**src/rtl/alu_writeback.sv**
```systemverilog
// alu_writeback: 2-entry result buffer draining to a register-file or data-memory write port.
// Optional macro WB_FLAGS_EN enables the registered {negative, zero} flags.
module alu_writeback #(
  parameter int MEM_TIMEOUT = 15
) (
  input  logic       clk,
  input  logic       rst_n,
  input  logic [7:0] alu_result,
  input  logic [2:0] rd_addr,
  input  logic [7:0] literalOrAddress,
  input  logic [1:0] instructionType,
  input  logic       res_valid,
  output logic       res_ready,
  output logic       rf_we,
  output logic [2:0] rf_waddr,
  output logic [7:0] rf_wdata,
  output logic       mem_req,
  output logic [7:0] mem_addr,
  output logic [7:0] mem_wdata,
  input  logic       mem_ack,
  output logic       wb_busy,
  output logic       timeout_err,
  output logic [1:0] flags
);
  typedef enum logic [1:0] {IDLE, REG_WR, MEM_REQ} state_t;
  localparam logic [7:0] TMO_LAST = 8'(MEM_TIMEOUT - 1);
  state_t state, state_nx;
  logic [20:0] fifo [2];
  logic [20:0] head;
  logic [1:0] count;
  logic [7:0] wait_cnt;
  logic wr_ptr, rd_ptr, push, pop, tmo_hit, rf_we_nx, mem_req_nx;
  assign head = fifo[rd_ptr];
  assign res_ready = count < 2'd2;
  assign push = res_valid && res_ready;
  assign pop = state == IDLE && count != 2'd0;
  assign tmo_hit = wait_cnt == TMO_LAST;
  assign wb_busy = state != IDLE || count != 2'd0;
  always_ff @(posedge clk)
    if (!rst_n) state <= IDLE;
    else state <= state_nx;
  always_comb begin
    state_nx = state;
    if (state == IDLE && pop)
      state_nx = head[1] ? IDLE : head[0] ? REG_WR : MEM_REQ;
    else if (state == REG_WR)
      state_nx = IDLE;
    else if (state == MEM_REQ && (mem_ack || tmo_hit))
      state_nx = IDLE;
  end
  always_comb begin
    rf_we_nx = state_nx == REG_WR;
    mem_req_nx = state_nx == MEM_REQ;
  end
  always_ff @(posedge clk)
    if (push) fifo[wr_ptr] <= {alu_result, rd_addr, literalOrAddress, instructionType};
  always_ff @(posedge clk) begin
    if (!rst_n) begin
      count <= '0;
      wr_ptr <= 1'b0;
      rd_ptr <= 1'b0;
      wait_cnt <= '0;
      rf_we <= 1'b0;
      rf_waddr <= '0;
      rf_wdata <= '0;
      mem_req <= 1'b0;
      mem_addr <= '0;
      mem_wdata <= '0;
      timeout_err <= 1'b0;
    end else begin
      count <= count + 2'(push) - 2'(pop);
      wr_ptr <= wr_ptr ^ push;
      rd_ptr <= rd_ptr ^ pop;
      wait_cnt <= state == MEM_REQ ? wait_cnt + 8'd1 : 8'd0;
      rf_we <= rf_we_nx;
      mem_req <= mem_req_nx;
      if (pop && rf_we_nx) begin
        rf_waddr <= head[12:10];
        rf_wdata <= head[20:13];
      end
      if (pop && mem_req_nx) begin
        mem_addr <= head[9:2];
        mem_wdata <= head[20:13];
      end
      // ack arriving on the last allowed cycle still counts as success
      if (state == MEM_REQ && !mem_ack && tmo_hit) timeout_err <= 1'b1;
    end
  end
`ifdef WB_FLAGS_EN
  always_ff @(posedge clk)
    if (!rst_n) flags <= 2'b00;
    else if (state == REG_WR) flags <= {rf_wdata[7], rf_wdata == 8'd0};
`else
  assign flags = 2'b00;
`endif
endmodule

```
**config.mk**
```make
export PLATFORM = ihp-sg13g2
export DESIGN_NAME = alu_writeback
export DESIGN_NICKNAME = d
export VERILOG_FILES = /design/src/rtl/alu_writeback.sv
export SDC_FILE = /design/constraint.sdc
export NUM_CORES = 1
export LEC_CHECK = 0
export ABC_AREA = 1
export BUFFER_PORTS_ARGS = -buffer_cell sg13g2_buf_2
export CORE_UTILIZATION = 54
export DETAILED_ROUTE_END_ITERATION = 12
export GPL_ROUTABILITY_DRIVEN = 1
export HOLD_SLACK_MARGIN = 0.05
export PLACE_DENSITY_LB_ADDON = 0.2
export SLEW_MARGIN = 20
export SYNTH_ARGS = -nofsm -noshare
export SYNTH_HDL_FRONTEND = slang
export SYNTH_SLANG_ARGS = --single-unit
```
**constraint.sdc**
```tcl
create_clock -name clk -period 2.9 [get_ports clk]
set_input_delay 0.58 -clock clk [delete_from_list [all_inputs] [get_ports clk]]
set_output_delay 0.58 -clock clk [all_outputs]
set_load 0.005 [all_outputs]
```
# Word level (Yosys, flattened, before mapping)

Memory sizes are Yosys's and may differ from the RTL's. A register that Yosys moved wholly into a read port is not among the register bits.
Cells that the tools add are included.

$add $sub $neg: 3
Order comparisons: 1
Equality and inequality tests: 5
Multiplexer cells: 8
Bitwise operators: 2
Reduce and logical (&&, ||, !) cells: 15

Operator list:

| operator              | number |
|---|---|
| $mux W2               | 5 |
| $add A8 B1 Y8 const B | 1 |
| $eq A8 B4 Y1 const B  | 1 |
| $logic_and A1 B1 Y1   | 8 |
| $eq A2 B1 Y1 const B  | 2 |
| $eq A2 B2 Y1 const B  | 2 |
| $reduce_bool A2 Y1    | 2 |
| $mux W1               | 3 |
| $add A2 B1 Y2         | 1 |
| $logic_not A2 Y1      | 1 |
| $logic_or A1 B1 Y1    | 2 |
| $lt A2 B2 Y1 const B  | 1 |
| $reduce_and A2 Y1     | 1 |
| $sub A2 B1 Y2         | 1 |
| $xor A1 B1 Y1         | 2 |
| $logic_not A1 Y1      | 1 |

Bits in registers: 44
RAM bits: 42
Input port bits: 25
Logic and storage cells: 47
Memories kept: 1

Memory list:

| memory | words | width | rd ports | clocked after memory_dff | write ports | RTL line | text |
|---|---|---|---|---|---|---|---|
| fifo   | 2     | 21    | 1        | 1                        | 1           | 28       | `logic [20:0] fifo [2];` |

# Depth between registers and ports, before layout

Gate-level depths: netlist (run 1).

Word-level depth: 8
Gate-level depth with buffers: 9
Gate-level depth less buffers: 8

# Worst setup path after synthesis (run 1)

Ideal clock, no wire load.

Path kind: input to register
Start: input res_valid
End: memory fifo[0][10]
Library setup time: 0.128 ns
Data arrival time: 1.056 ns
Required time: 2.772 ns
Path slack: 1.716 ns
Cell stages on the path: 5
Cells stage by stage: nand2_1 inv_1 nand2_1 buf_2 o21ai_1

Longest elaborated chain between the ends: 3

Ends and longest elaborated chain:

| item                          | RTL line | text |
|---|---|---|
| from (decl)                   | 12       | `input logic res_valid,` |
| $logic_and A1 B1 Y1           | 35       | `assign push = res_valid && res_ready;` |
| $mux W1                       | 56       | `if (push) fifo[wr_ptr] <= {alu_result, rd_addr, literalOrAddress, instructionType};` |
| $mux W1 (not written as such) | 56       |  |
| to (decl)                     | 28       |  |

Every way passes these cells.

# Final worst setup path (run 1)

Start: register state[0]
End: output wb_busy

Longest elaborated chain between the ends: 2

Ends and longest elaborated chain:

| item                   | RTL line | text |
|---|---|---|
| from (decl)            | 27       | `state_t state, state_nx;` |
| from (signal assigned) | 41       | `else state <= state_nx;` |
| $reduce_bool A2 Y1     | 38       | `assign wb_busy = state != IDLE \|\| count != 2'd0;` |
| $logic_or A1 B1 Y1     | 38       |  |
| to (decl)              | 21       | `output logic wb_busy,` |

Every way passes these cells.

==> reports/qor.csv, run 1 <==
stage,metric,value,unit
worst_setup_path,worst-case reg-to-reg path depth,9,
worst_setup_path,Crit path max-delay family,flip-flops,
worst_setup_path,Crit Path Category,reg2out,
clock_network,Root Buffer,buf_4,
detailed_routing,post-DR vias/cell,4.98,
die,Die Y,149,um
timing,crit path time final,1.39,ns
synthesis,Yosys warning total,1,
detailed_routing,"antenna viol nets, final",0,
synthesis,Synth cell types,27,
synthesis,Mean Syn Cell Area,17.5,um^2
worst_setup_path,data required time of the worst path,2.32,ns
outcome,status,"finished, violations left",
detailed_routing,DRC,0,
min_path,Min-Delay Path Class,reg2reg,
global_route,GRT Util Overall,0.0725,
global_route,initial antenna violation count,0,
place,Placer Congestion,0.473,
min_path,hold endpoint,mem_addr[4],
detailed_routing,Initial DRT Pass Iterations,4,
clock_network,post-CTS setup buffers,0,
timing,RSZ-0062 raised after global routing,false,
timing,setup violators final,0,
final_layout,"commonest cells after routing, fill and taps aside","87 x dfrbpq_1, 87 x tiehi, 71 x inv_1",
clock_network,# resized after CTS,0,
die,FP Rows,29,
pwr,Tot Pwr,3.31,mW
final_layout,FF/Latch Area,4260,um^2
final_layout,share of cells above drive strength 1,0.143,
timing,Rel. slew slack,0.896,
timing,Clock Skews,0.00597,ns
worst_setup_path,crit path max fanout,3,
timing,worst slew pin tran,0.262,ns
job,number of max-cap violations,0,
worst_setup_path,Crit-path slowest cell,dfrbpq_1,
synthesis,Syn Inst Count,400,
die,Core ar.,12400,um^2
synthesis,top post-synthesis cells by area,"dfrbpq_1 61%, a21oi_1 6.5%, o21ai_1 6.4%",
clock_network,Skew-Pair Late Insertion Delay,0.33,ns
min_path,hold path startpoint,mem_addr[4],
global_route,largest net degree at the start of global routing,17,
place,port buffer count,56,
clock_network,Clock transition at path regs,0.03,ns
min_path,Hold Crit Depth,2,
final_layout,Nets,592,
worst_setup_path,CP Buf/Inv Count,1,
final_layout,fillers,629,
pwr,LEAKAGE,282,nW
timing,Fmax,722,MHz
pwr,Cell Pwr Density,388,nW/um^2
global_route,gr ovfl total,0,
detailed_routing,Routed WL per cell,19.4,um
timing,fin. max-slew vios,0,
worst_setup_path,worst stage delay on the critical path,0.20,ns
synthesis,top cell type's share of synthesized area,0.610,
timing,Final Hold Viols,0,
synthesis,sequential area share after synthesis,0.610,
clock_network,H-tree depth,4,
die,Die X,149,um
clock_network,hold_buf cts,0,
final_layout,area of the multi-input gates,2140,um^2
timing,fin crit share,0.478,
synthesis,Yosys reg bits,87,
final_layout,Area Growth Syn to Fin,22.2,%
clock_network,clock sinks,87,
die,# Taps,0,
detailed_routing,DR iter-0 viols,153,
clock_network,Num CTS Buffers,17,
clock_network,CTS tree,done,
global_route,first-pass GRT wire length,17800,um
synthesis,"area leader, netlist",dfrbpq_1,
detailed_routing,routed vias,2859,
synthesis,Mapped Area,6990,um^2
pwr,Peak VDD IR,7140,uV
worst_setup_path,Setup crit end kind,output pin,
die,DIE AREA,22100,um^2
outcome,failing checks,fanout limit,
clock_network,CTS max path bufs,2,
place,hpwl dp,8990,um
final_layout,Antenna diodes,0,
worst_setup_path,Worst Path Arrival,0.81,ns
timing,Fin Setup TNS,0,ns
global_route,vias in the first global route,2966,
worst_setup_path,CP Launch Type,flop,
die,Initial Util,0.563,
detailed_routing,Routed WL,11200,um
worst_setup_path,R2R Setup Slk,1.62,ns
worst_setup_path,FF-to-FF End,rf_wdata[4],
die,I/O pins,59,
worst_setup_path,crit-path cells,"nor2_2, nand3_1, buf_2",
timing,pins over their fanout limit,1,
[state kept, by name, summed over array words and instances, names as in the netlist, named ones only]
name,count
fifo,42
state,2
rf_we,1
count,2
mem_addr,8
rf_wdata,8
mem_req,1
rd_ptr,1
rf_waddr,3
timeout_err,1
wait_cnt,8
wr_ptr,1
mem_wdata,8
[Yosys cell counts (all sizes together)]
cell type,instances
nor3,8
mux2,20
nand3,3
o21ai,49
nor2,41
tielo,1
tiehi,1
buf,21
nand4,2
dfrbpq,87
inv,64
a21oi,50
nor4,1
a221oi,1
nor2b,3
xnor2,2
nand2b,3
nand2,42
xor2,1
[through the flow]
step / cells / worst slack, ns / hold slack, ns / cell area (um^2) / utilization
6_report: 574 / 1.51 / 0.283 / 8540 / 0.687
5_1_grt: 574 / 1.44 / 0.301 / 8540 / 0.687
4_1_cts: 574 / 1.50 / 0.287 / 8540 / 0.687
3_5_place_dp: 548 / 1.24 / 0.277 / 8100 / 0.652
3_3_place_gp: 548 / 1.29 / 0.276 / 8100 / 0.652
2_1_floorplan: 487 / 1.72 / 0.268 / 7620 / -
[cell type report]
type / count / area share
Clock buffer: 17 / 0.0459
Tie cell: 89 / 0.0757
Inverter: 64 / 0.0412
Multi-Input combinational cell: 226 / 0.251
Clock inverter: 9 / 0.00574
Sequential cell: 87 / 0.499
Timing Repair Buffer: 82 / 0.0816
[power by group]
group | internal (mW) | switching, mW
sequential | 1.97 | 0.0919
clock | 0.425 | 0.302
combinational | 0.244 | 0.282
[logic make-up (layout without fill, tap and decap cells)]
family | Yosys count | after routing | synth area share
other cells | 2 | 89 | 0.00208
flops | 87 | 87 | 0.610
compound gates | 100 | 100 | 0.131
buf+inv | 85 | 172 | 0.0816
mux | 20 | 20 | 0.0519
xor+xnor | 3 | 3 | 0.00623
simple gates | 103 | 103 | 0.117
[metal layers]
metal | vias to the layer above | routed length [um] | part of all wire | GRT usage
Metal1 | 1605 | - | - | -
Metal2 | 1240 | 5720 | 0.51 | 0.169
Metal3 | 14 | 5390 | 0.48 | 0.125
Metal4 | 0 | 43 | 0.0039 | 0
Metal5 | - | 0 | 0 | 0
[tightest hold or removal path, delay by kind of cell (launching register included)]
family	cells	cell delay, ns
AO/OA/AOI/OAI	1	0.05
buffers and inverters	1	0.03
flip-flops	1	0.18
[worst max path at each step]
stage | from | endpoint | slack [ns] | cells past startpoint
final | state[0] | wb_busy | 1.51 | 3
after global routing | state[0] | wb_busy | 1.44 | 3
after CTS | state[0] | wb_busy | 1.50 | 3
after detailed placement | res_valid | fifo[1][6] | 1.24 | 8
after global placement | res_valid | fifo[1][9] | 1.29 | 8
after floorplan | res_valid | fifo[0][10] | 1.72 | 5
(Power assumes the default switching activity.)
==> inputs of run 2 (changes only) <==
--- a/config.mk
+++ b/config.mk
@@ -5,9 +5,9 @@
 export SDC_FILE = /design/constraint.sdc
 export NUM_CORES = 1
 export LEC_CHECK = 0
-export ABC_AREA = 1
+export ABC_AREA = 0
 export BUFFER_PORTS_ARGS = -buffer_cell sg13g2_buf_2
-export CORE_UTILIZATION = 54
+export CORE_UTILIZATION = 51
 export DETAILED_ROUTE_END_ITERATION = 12
 export GPL_ROUTABILITY_DRIVEN = 1
 export HOLD_SLACK_MARGIN = 0.05
==> constraint.sdc (replaced) <==
create_clock -name clk -period 1.13 [get_ports clk]
set_input_delay 0.226 -clock clk [delete_from_list [all_inputs] [get_ports clk]]
set_output_delay 0.226 -clock clk [all_outputs]
set_load 0.005 [all_outputs]
==> reports/qor.csv, run 2 <==
stage,metric,value,unit,change
pwr,Cell Pwr Density,949,nW/um^2,was 388 nW/um^2
timing,crit path time final,1.02,ns,
final_layout,"non-filler cells, final",505,,was 574
worst_setup_path,crit path max fanout,4,,was 3
clock_network,Root Buffer,buf_4,,unchanged
detailed_routing,routed vias,2510,,"was 2,859"
detailed_routing,Routed WL per cell,22.3,um,was 19.4 um
synthesis,Yosys warning total,1,,unchanged
synthesis,"area leader, netlist",dfrbpq_1,,unchanged
place,port buffer count,56,,unchanged
timing,Rel. slew slack,0.924,,was 0.896
synthesis,Main synth FF type,dfrbpq_1,,unchanged
worst_setup_path,Crit Path Category,reg2out,,unchanged
clock_network,clock sinks,87,,unchanged
die,Die X,153,um,was 149 um
final_layout,fillers,667,,was 629
detailed_routing,Routed WL,11300,um,"was 11,200 um"
timing,pins over their fanout limit,1,,unchanged
outcome,status,"finished, violations left",,unchanged
die,DIE AREA,23500,um^2,"was 22,100 um^2"
place,Cells after DPL,479,,was 548
synthesis,Mean Syn Cell Area,21.7,um^2,was 17.5 um^2
pwr,Peak VDD IR,12300,uV,was 7140 uV
final_layout,Antenna diodes,0,,unchanged
worst_setup_path,CP Launch Type,flop,,unchanged
worst_setup_path,Setup crit end kind,output pin,,unchanged
detailed_routing,"antenna viol nets, final",0,,unchanged
die,Core ar.,13300,um^2,"was 12,400 um^2"
die,# Taps,0,,unchanged
final_layout,"commonest cells after routing, fill and taps aside","87 x dfrbpq_1, 87 x tiehi, 69 x mux2_1",,"was 87 x dfrbpq_1, 87 x tiehi, 71 x inv_1"
die,FP Rows,30,,was 29
synthesis,top post-synthesis cells by area,"dfrbpq_1 60%, mux2_1 18%, and2_1 3.6%",,"was dfrbpq_1 61%, a21oi_1 6.5%, o21ai_1 6.4%"
synthesis,Mapped Area,7120,um^2,was 6990 um^2
global_route,gr ovfl total,0,,unchanged
final_layout,Nets,523,,was 592
die,Die Y,153,um,was 149 um
worst_setup_path,crit-path cells,"nor2_2, nand2_1, buf_2",,"was nor2_2, nand3_1, buf_2"
clock_network,Skew-Pair Late Insertion Delay,0.33,ns,about the same
clock_network,Clock transition at path regs,0.03,ns,about the same
die,Initial Util,0.534,,was 0.563
synthesis,Syn Inst Count,328,,was 400
worst_setup_path,CP Buf/Inv Count,1,,unchanged
job,number of max-cap violations,0,,unchanged
global_route,initial antenna violation count,0,,unchanged
worst_setup_path,worst stage delay on the critical path,0.22,ns,was 0.20 ns
clock_network,Num CTS Buffers,17,,unchanged
place,Placer Congestion,0.493,,was 0.473
worst_setup_path,data required time of the worst path,0.90,ns,was 2.32 ns
synthesis,Synth cell types,32,,was 27
final_layout,Biggest register,fifo,,unchanged
clock_network,H-tree depth,4,,unchanged
global_route,vias in the first global route,2789,,"was 2,966"
global_route,largest net degree at the start of global routing,17,,unchanged
timing,fin. max-slew vios,0,,unchanged
die,I/O pins,59,,unchanged
clock_network,CTS max path bufs,2,,unchanged
detailed_routing,DRC,0,,unchanged
worst_setup_path,Crit-path slowest cell,dfrbpq_1,,unchanged
detailed_routing,Initial DRT Pass Iterations,4,,unchanged
final_layout,number of flip-flops in the largest register,42,,unchanged
synthesis,Yosys reg bits,87,,unchanged
timing,fin crit share,0.905,,
min_path,hold path startpoint,res_valid,,was mem_addr[4]
final_layout,Area Growth Syn to Fin,23.6,%,was 22.2%
global_route,GRT Util Overall,0.0696,,was 0.0725
pwr,LEAKAGE,333,nW,was 282 nW
worst_setup_path,Crit path max-delay family,flip-flops,,unchanged
synthesis,sequential area share after synthesis,0.599,,was 0.610
timing,Final Hold Viols,0,,unchanged
timing,setup violators final,0,,unchanged
outcome,failing checks,fanout limit,,unchanged
synthesis,top cell type's share of synthesized area,0.599,,was 0.610
clock_network,hold_buf cts,0,,unchanged
detailed_routing,post-DR vias/cell,4.97,,was 4.98
place,placed cell area,8350,um^2,was 8100 um^2
timing,worst slew pin tran,0.191,ns,was 0.262 ns
min_path,Min-Delay Path Class,in2reg,,was reg2reg
place,hpwl dp,8850,um,was 8990 um
final_layout,fin area,8800,um^2,was 8540 um^2
timing,Fmax,978,MHz,
worst_setup_path,CP Launch Point,count[0],,was state[0]
final_layout,share of cells above drive strength 1,0.190,,was 0.143
timing,RSZ-0062 raised after global routing,true,,was false
synthesis,top-count cell post-synth,dfrbpq_1,,unchanged
clock_network,CTS tree,done,,unchanged
global_route,first-pass GRT wire length,18300,um,"was 17,800 um"
synthesis,top post-synthesis cells by count,"87 x dfrbpq_1, 69 x mux2_1, 28 x and2_1, 24 x nand2_1, 19 x a21oi_1",,"was 87 x dfrbpq_1, 62 x inv_1, 50 x a21oi_1, 49 x o21ai_1, 40 x nand2_1"
worst_setup_path,Worst Path Arrival,0.80,ns,was 0.81 ns
detailed_routing,DR iter-0 viols,111,,was 153
timing,Clock Skews,0.00277,ns,was 0.00597 ns
[run 2: cell types whose count changed after synthesis, sizes merged, moves of 4 or more]
cell	previous run	this run
nand2b	3	18
xor2	1	5
mux2	20	69
nor2	41	18
inv	64	5
o21ai	49	8
xnor2	2	6
nor3	8	2
nand2	42	25
a21oi	50	19
and2	0	28
[run 2: area by class of cell]
type | count | area [um^2] | share of cell area
Sequential cell | 87 | 4260 | 0.484
Multi-Input combinational cell | 215 | 2620 | 0.298
Timing Repair Buffer | 83 | 802 | 0.0912
Tie cell | 89 | 646 | 0.0734
Clock buffer | 17 | 392 | 0.0445
Clock inverter | 9 | 49.0 | 0.00557
Inverter | 5 | 27.2 | 0.00309
[run 2: kinds of logic after synthesis]
logic type             Yosys count  share of synthesized area
other                            2                    0.00204
buffers and inverters           24                     0.0311
AND/OR/NAND/NOR                105                      0.131
flip-flops                      87                      0.599
AO/OA/AOI/OAI                   30                     0.0392
XOR/XNOR                        11                     0.0224
multiplexers                    69                      0.176
[run 2: metrics by stage]
step | hold slack [ns] | setup slack [ns] | util | setup TNS [ns] | power [mW]
after global routing | 0.0605 | -0.0119 | 0.660 | -0.0119 | 8.73
final | 0.0839 | 0.108 | 0.660 | 0 | 8.35
after CTS | 0.0706 | 0.0826 | 0.659 | 0 | 8.41
after global placement | 0.284 | 0.0441 | 0.626 | 0 | 6.49
after floorplan | 0.277 | 0.161 | - | 0 | 6.12
after detailed placement | 0.289 | 0.0329 | 0.626 | 0 | 6.54
[run 2: routing by layer]
metal   vias up  part of all wire  wire length (um)  track usage
Metal4        0            0.0079                89            0
Metal2     1064              0.57              6400        0.183
Metal3       15              0.42              4790        0.105
Metal5        -                 0                 0            0
Metal1     1431                 -                 -            -
[run 2: worst paths after layout]
kind                 end  slack (ns)  cells past startpoint
max              wb_busy        0.11                      3
min             count[1]        0.08                      3
max reg2reg  mem_addr[1]        0.11                      6
min reg2reg  timeout_err        0.29                      2
[run 2: worst reg2reg max path, delay by kind of cell, from the launching register on]
| family | cells | stage delay (ns) |
|---|---|---|
| buffers and inverters | 3 | 0.41 |
| and+or+nand+nor | 1 | 0.07 |
| muxes | 1 | 0.12 |
| DFF | 1 | 0.22 |
| AOI/OAI and AO/OA | 1 | 0.07 |
[run 2: what timing repair did]
action / 4_1_cts / 5_1_grt
gates resized for setup: 0 / 2
setup endpoints to repair: 0 / 6
setup buffers: 0 / 0
[run 2: where the power goes]
part | total [mW] | internal (mW) | switching (mW)
clock network | 1.86 | 1.09 | 0.765
logic | 1.39 | 0.798 | 0.587
registers | 5.11 | 4.89 | 0.217
==> inputs of run 3 (changes only) <==
--- a/config.mk
+++ b/config.mk
@@ -12,6 +12,7 @@
 export GPL_ROUTABILITY_DRIVEN = 1
 export HOLD_SLACK_MARGIN = 0.05
 export PLACE_DENSITY_LB_ADDON = 0.2
+export REMOVE_ABC_BUFFERS = 1
 export SLEW_MARGIN = 20
 export SYNTH_ARGS = -nofsm -noshare
 export SYNTH_HDL_FRONTEND = slang
==> reports/qor.csv, run 3 (synthesis gave the netlist of run 2 again) <==
stage,metric,value,unit,change
timing,WHS,0.0885,ns,was 0.0839 ns
detailed_routing,post-DR vias/cell,4.94,,was 4.97
outcome,status,"finished, violations left",,unchanged
worst_setup_path,CP endpoint,wb_busy,,unchanged
detailed_routing,"antenna viol nets, final",0,,unchanged
die,FP Rows,30,,unchanged
worst_setup_path,worst stage delay on the critical path,0.21,ns,was 0.22 ns
pwr,LEAKAGE,334,nW,was 333 nW
clock_network,CTS max path bufs,2,,unchanged
timing,Fin Setup TNS,0,ns,unchanged
global_route,first-pass GRT wire length,17700,um,"was 18,300 um"
final_layout,Antenna diodes,0,,unchanged
worst_setup_path,Crit-path slowest cell,dfrbpq_1,,unchanged
final_layout,"commonest cells after routing, fill and taps aside","87 x dfrbpq_1, 87 x tiehi, 70 x buf_2",,"was 87 x dfrbpq_1, 87 x tiehi, 69 x mux2_1"
timing,pins over their fanout limit,1,,unchanged
detailed_routing,Metal2 Wirelength,6130,um,was 6400 um
pwr,Peak VDD IR,15300,uV,"was 12,300 uV"
timing,Clock Skews,0.00631,ns,was 0.00277 ns
clock_network,# resized after CTS,0,,unchanged
worst_setup_path,Levels on crit path,3,,unchanged
worst_setup_path,Crit Path Category,reg2out,,unchanged
clock_network,Root Buffer,buf_4,,unchanged
worst_setup_path,FF-to-FF End,mem_wdata[5],,was mem_addr[1]
detailed_routing,Metal3 Routed Length,4790,um,about the same
place,placed cell area,8380,um^2,was 8350 um^2
die,Core ar.,13300,um^2,unchanged
final_layout,Finished Core Util,0.665,,was 0.660
timing,crit path time final,1.03,ns,was 1.02 ns
clock_network,CTS tree,done,,unchanged
clock_network,clock sinks,87,,unchanged
timing,Rel. slew slack,0.925,,was 0.924
place,hpwl dp,8590,um,was 8850 um
timing,fin. max-slew vios,0,,unchanged
detailed_routing,Routed WL,11000,um,"was 11,300 um"
worst_setup_path,CP Buf/Inv Count,1,,unchanged
die,I/O pins,59,,unchanged
timing,setup ws final,0.105,ns,was 0.108 ns
clock_network,H-tree depth,4,,unchanged
worst_setup_path,Setup crit end kind,output pin,,unchanged
global_route,vias in the first global route,2741,,"was 2,789"
die,DIE AREA,23500,um^2,unchanged
worst_setup_path,Worst Path Arrival,0.80,ns,about the same
detailed_routing,routed vias,2533,,"was 2,510"
final_layout,share of cells above drive strength 1,0.195,,was 0.190
global_route,gr ovfl total,0,,unchanged
worst_setup_path,data required time of the worst path,0.90,ns,about the same
clock_network,Num CTS Buffers,17,,unchanged
final_layout,"non-filler cells, final",513,,was 505
die,Initial Util,0.534,,unchanged
min_path,Min-Delay Path Class,in2reg,,unchanged
timing,setup violators final,0,,unchanged
final_layout,number of flip-flops in the largest register,42,,unchanged
final_layout,fin area,8870,um^2,was 8800 um^2
die,Die Y,153,um,unchanged
timing,fin crit share,0.907,,was 0.905
place,pre-CTS setup slack,0.0480,ns,was 0.0329 ns
detailed_routing,highest metal used,Metal4,,unchanged
clock_network,Clock transition at path regs,0.03,ns,about the same
detailed_routing,Metal4 wire length,113,um,was 89 um
clock_network,Skew-Pair Late Insertion Delay,0.33,ns,about the same
worst_setup_path,worst-case reg-to-reg path depth,5,,was 6
worst_setup_path,crit-path cells,"nor2_1, nand2_1, buf_2",,"was nor2_2, nand2_1, buf_2"
job,number of max-cap violations,0,,unchanged
global_route,GRT Util Overall,0.0679,,was 0.0696
worst_setup_path,crit path max fanout,5,,was 4
die,# Taps,0,,unchanged
place,port buffer count,56,,unchanged
place,Cells after DPL,484,,was 479
timing,Fmax,975,MHz,was 978 MHz
outcome,failing checks,fanout limit,,unchanged
timing,Final Hold Viols,0,,unchanged
pwr,Cell Pwr Density,944,nW/um^2,was 949 nW/um^2
detailed_routing,DR iter-0 viols,99,,was 111
global_route,initial antenna violation count,0,,unchanged
worst_setup_path,Crit path max-delay family,flip-flops,,unchanged
final_layout,Nets,531,,was 523
worst_setup_path,CP Launch Point,state[0],,was count[0]
worst_setup_path,R2R Setup Slk,0.11,ns,about the same
final_layout,Biggest register,fifo,,unchanged
detailed_routing,Initial DRT Pass Iterations,4,,unchanged
final_layout,Area Growth Syn to Fin,24.5,%,was 23.6%
global_route,largest net degree at the start of global routing,17,,unchanged
detailed_routing,DRC,0,,unchanged
timing,RSZ-0062 raised after global routing,false,,was true
timing,worst slew pin tran,0.189,ns,was 0.191 ns
pwr,Tot Pwr,8.37,mW,was 8.35 mW
place,Placer Congestion,0.484,,was 0.493
worst_setup_path,CP Launch Type,flop,,unchanged
die,Die X,153,um,unchanged
detailed_routing,Routed WL per cell,21.5,um,was 22.3 um
run 3: worst register-to-register path: cells and delay by family (launching register included):
| family | cells | stage delay [ns] |
|---|---|---|
| flip-flops | 1 | 0.25 |
| AND/OR/NAND/NOR | 2 | 0.22 |
| multiplexers | 1 | 0.16 |
| buffers and inverters | 1 | 0.15 |
| AO/OA/AOI/OAI | 1 | 0.14 |
run 3: power by group:
part | internal [mW] | switching, mW | total, mW
logic | 0.814 | 0.591 | 1.40
registers | 4.89 | 0.213 | 5.11
clock network | 1.09 | 0.770 | 1.86
run 3: metal layers:
metal | vias up | GRT usage
Metal4 | 0 | 0
Metal1 | 1445 | -
Metal3 | 21 | 0.106
Metal5 | - | 0
Metal2 | 1067 | 0.174
run 3: final cells by class:
type | count | area [um^2]
Tie cell | 89 | 646
Inverter | 5 | 27.2
Clock buffer | 17 | 392
Sequential cell | 87 | 4260
Fill cell | 638 | 4470
Clock inverter | 9 | 49.0
Multi-Input combinational cell | 215 | 2620
Timing Repair Buffer | 91 | 869
run 3: worst min-delay path by stage:
stage / startpoint / to / depth (start not counted)
finish: res_valid / count[1] / 3
global route: literalOrAddress[2] / fifo[0][4] / 2
CTS: alu_result[1] / fifo[1][14] / 2
detailed placement: timeout_err / timeout_err / 2
global placement: timeout_err / timeout_err / 2
floorplan: timeout_err / timeout_err / 2
run 3: repair_timing:
item                                    CTS  global route
endpoints found under the setup margin    0             2
hold buffers                              0             2
setup buffers                             0             1
endpoints found under the hold margin     0             3
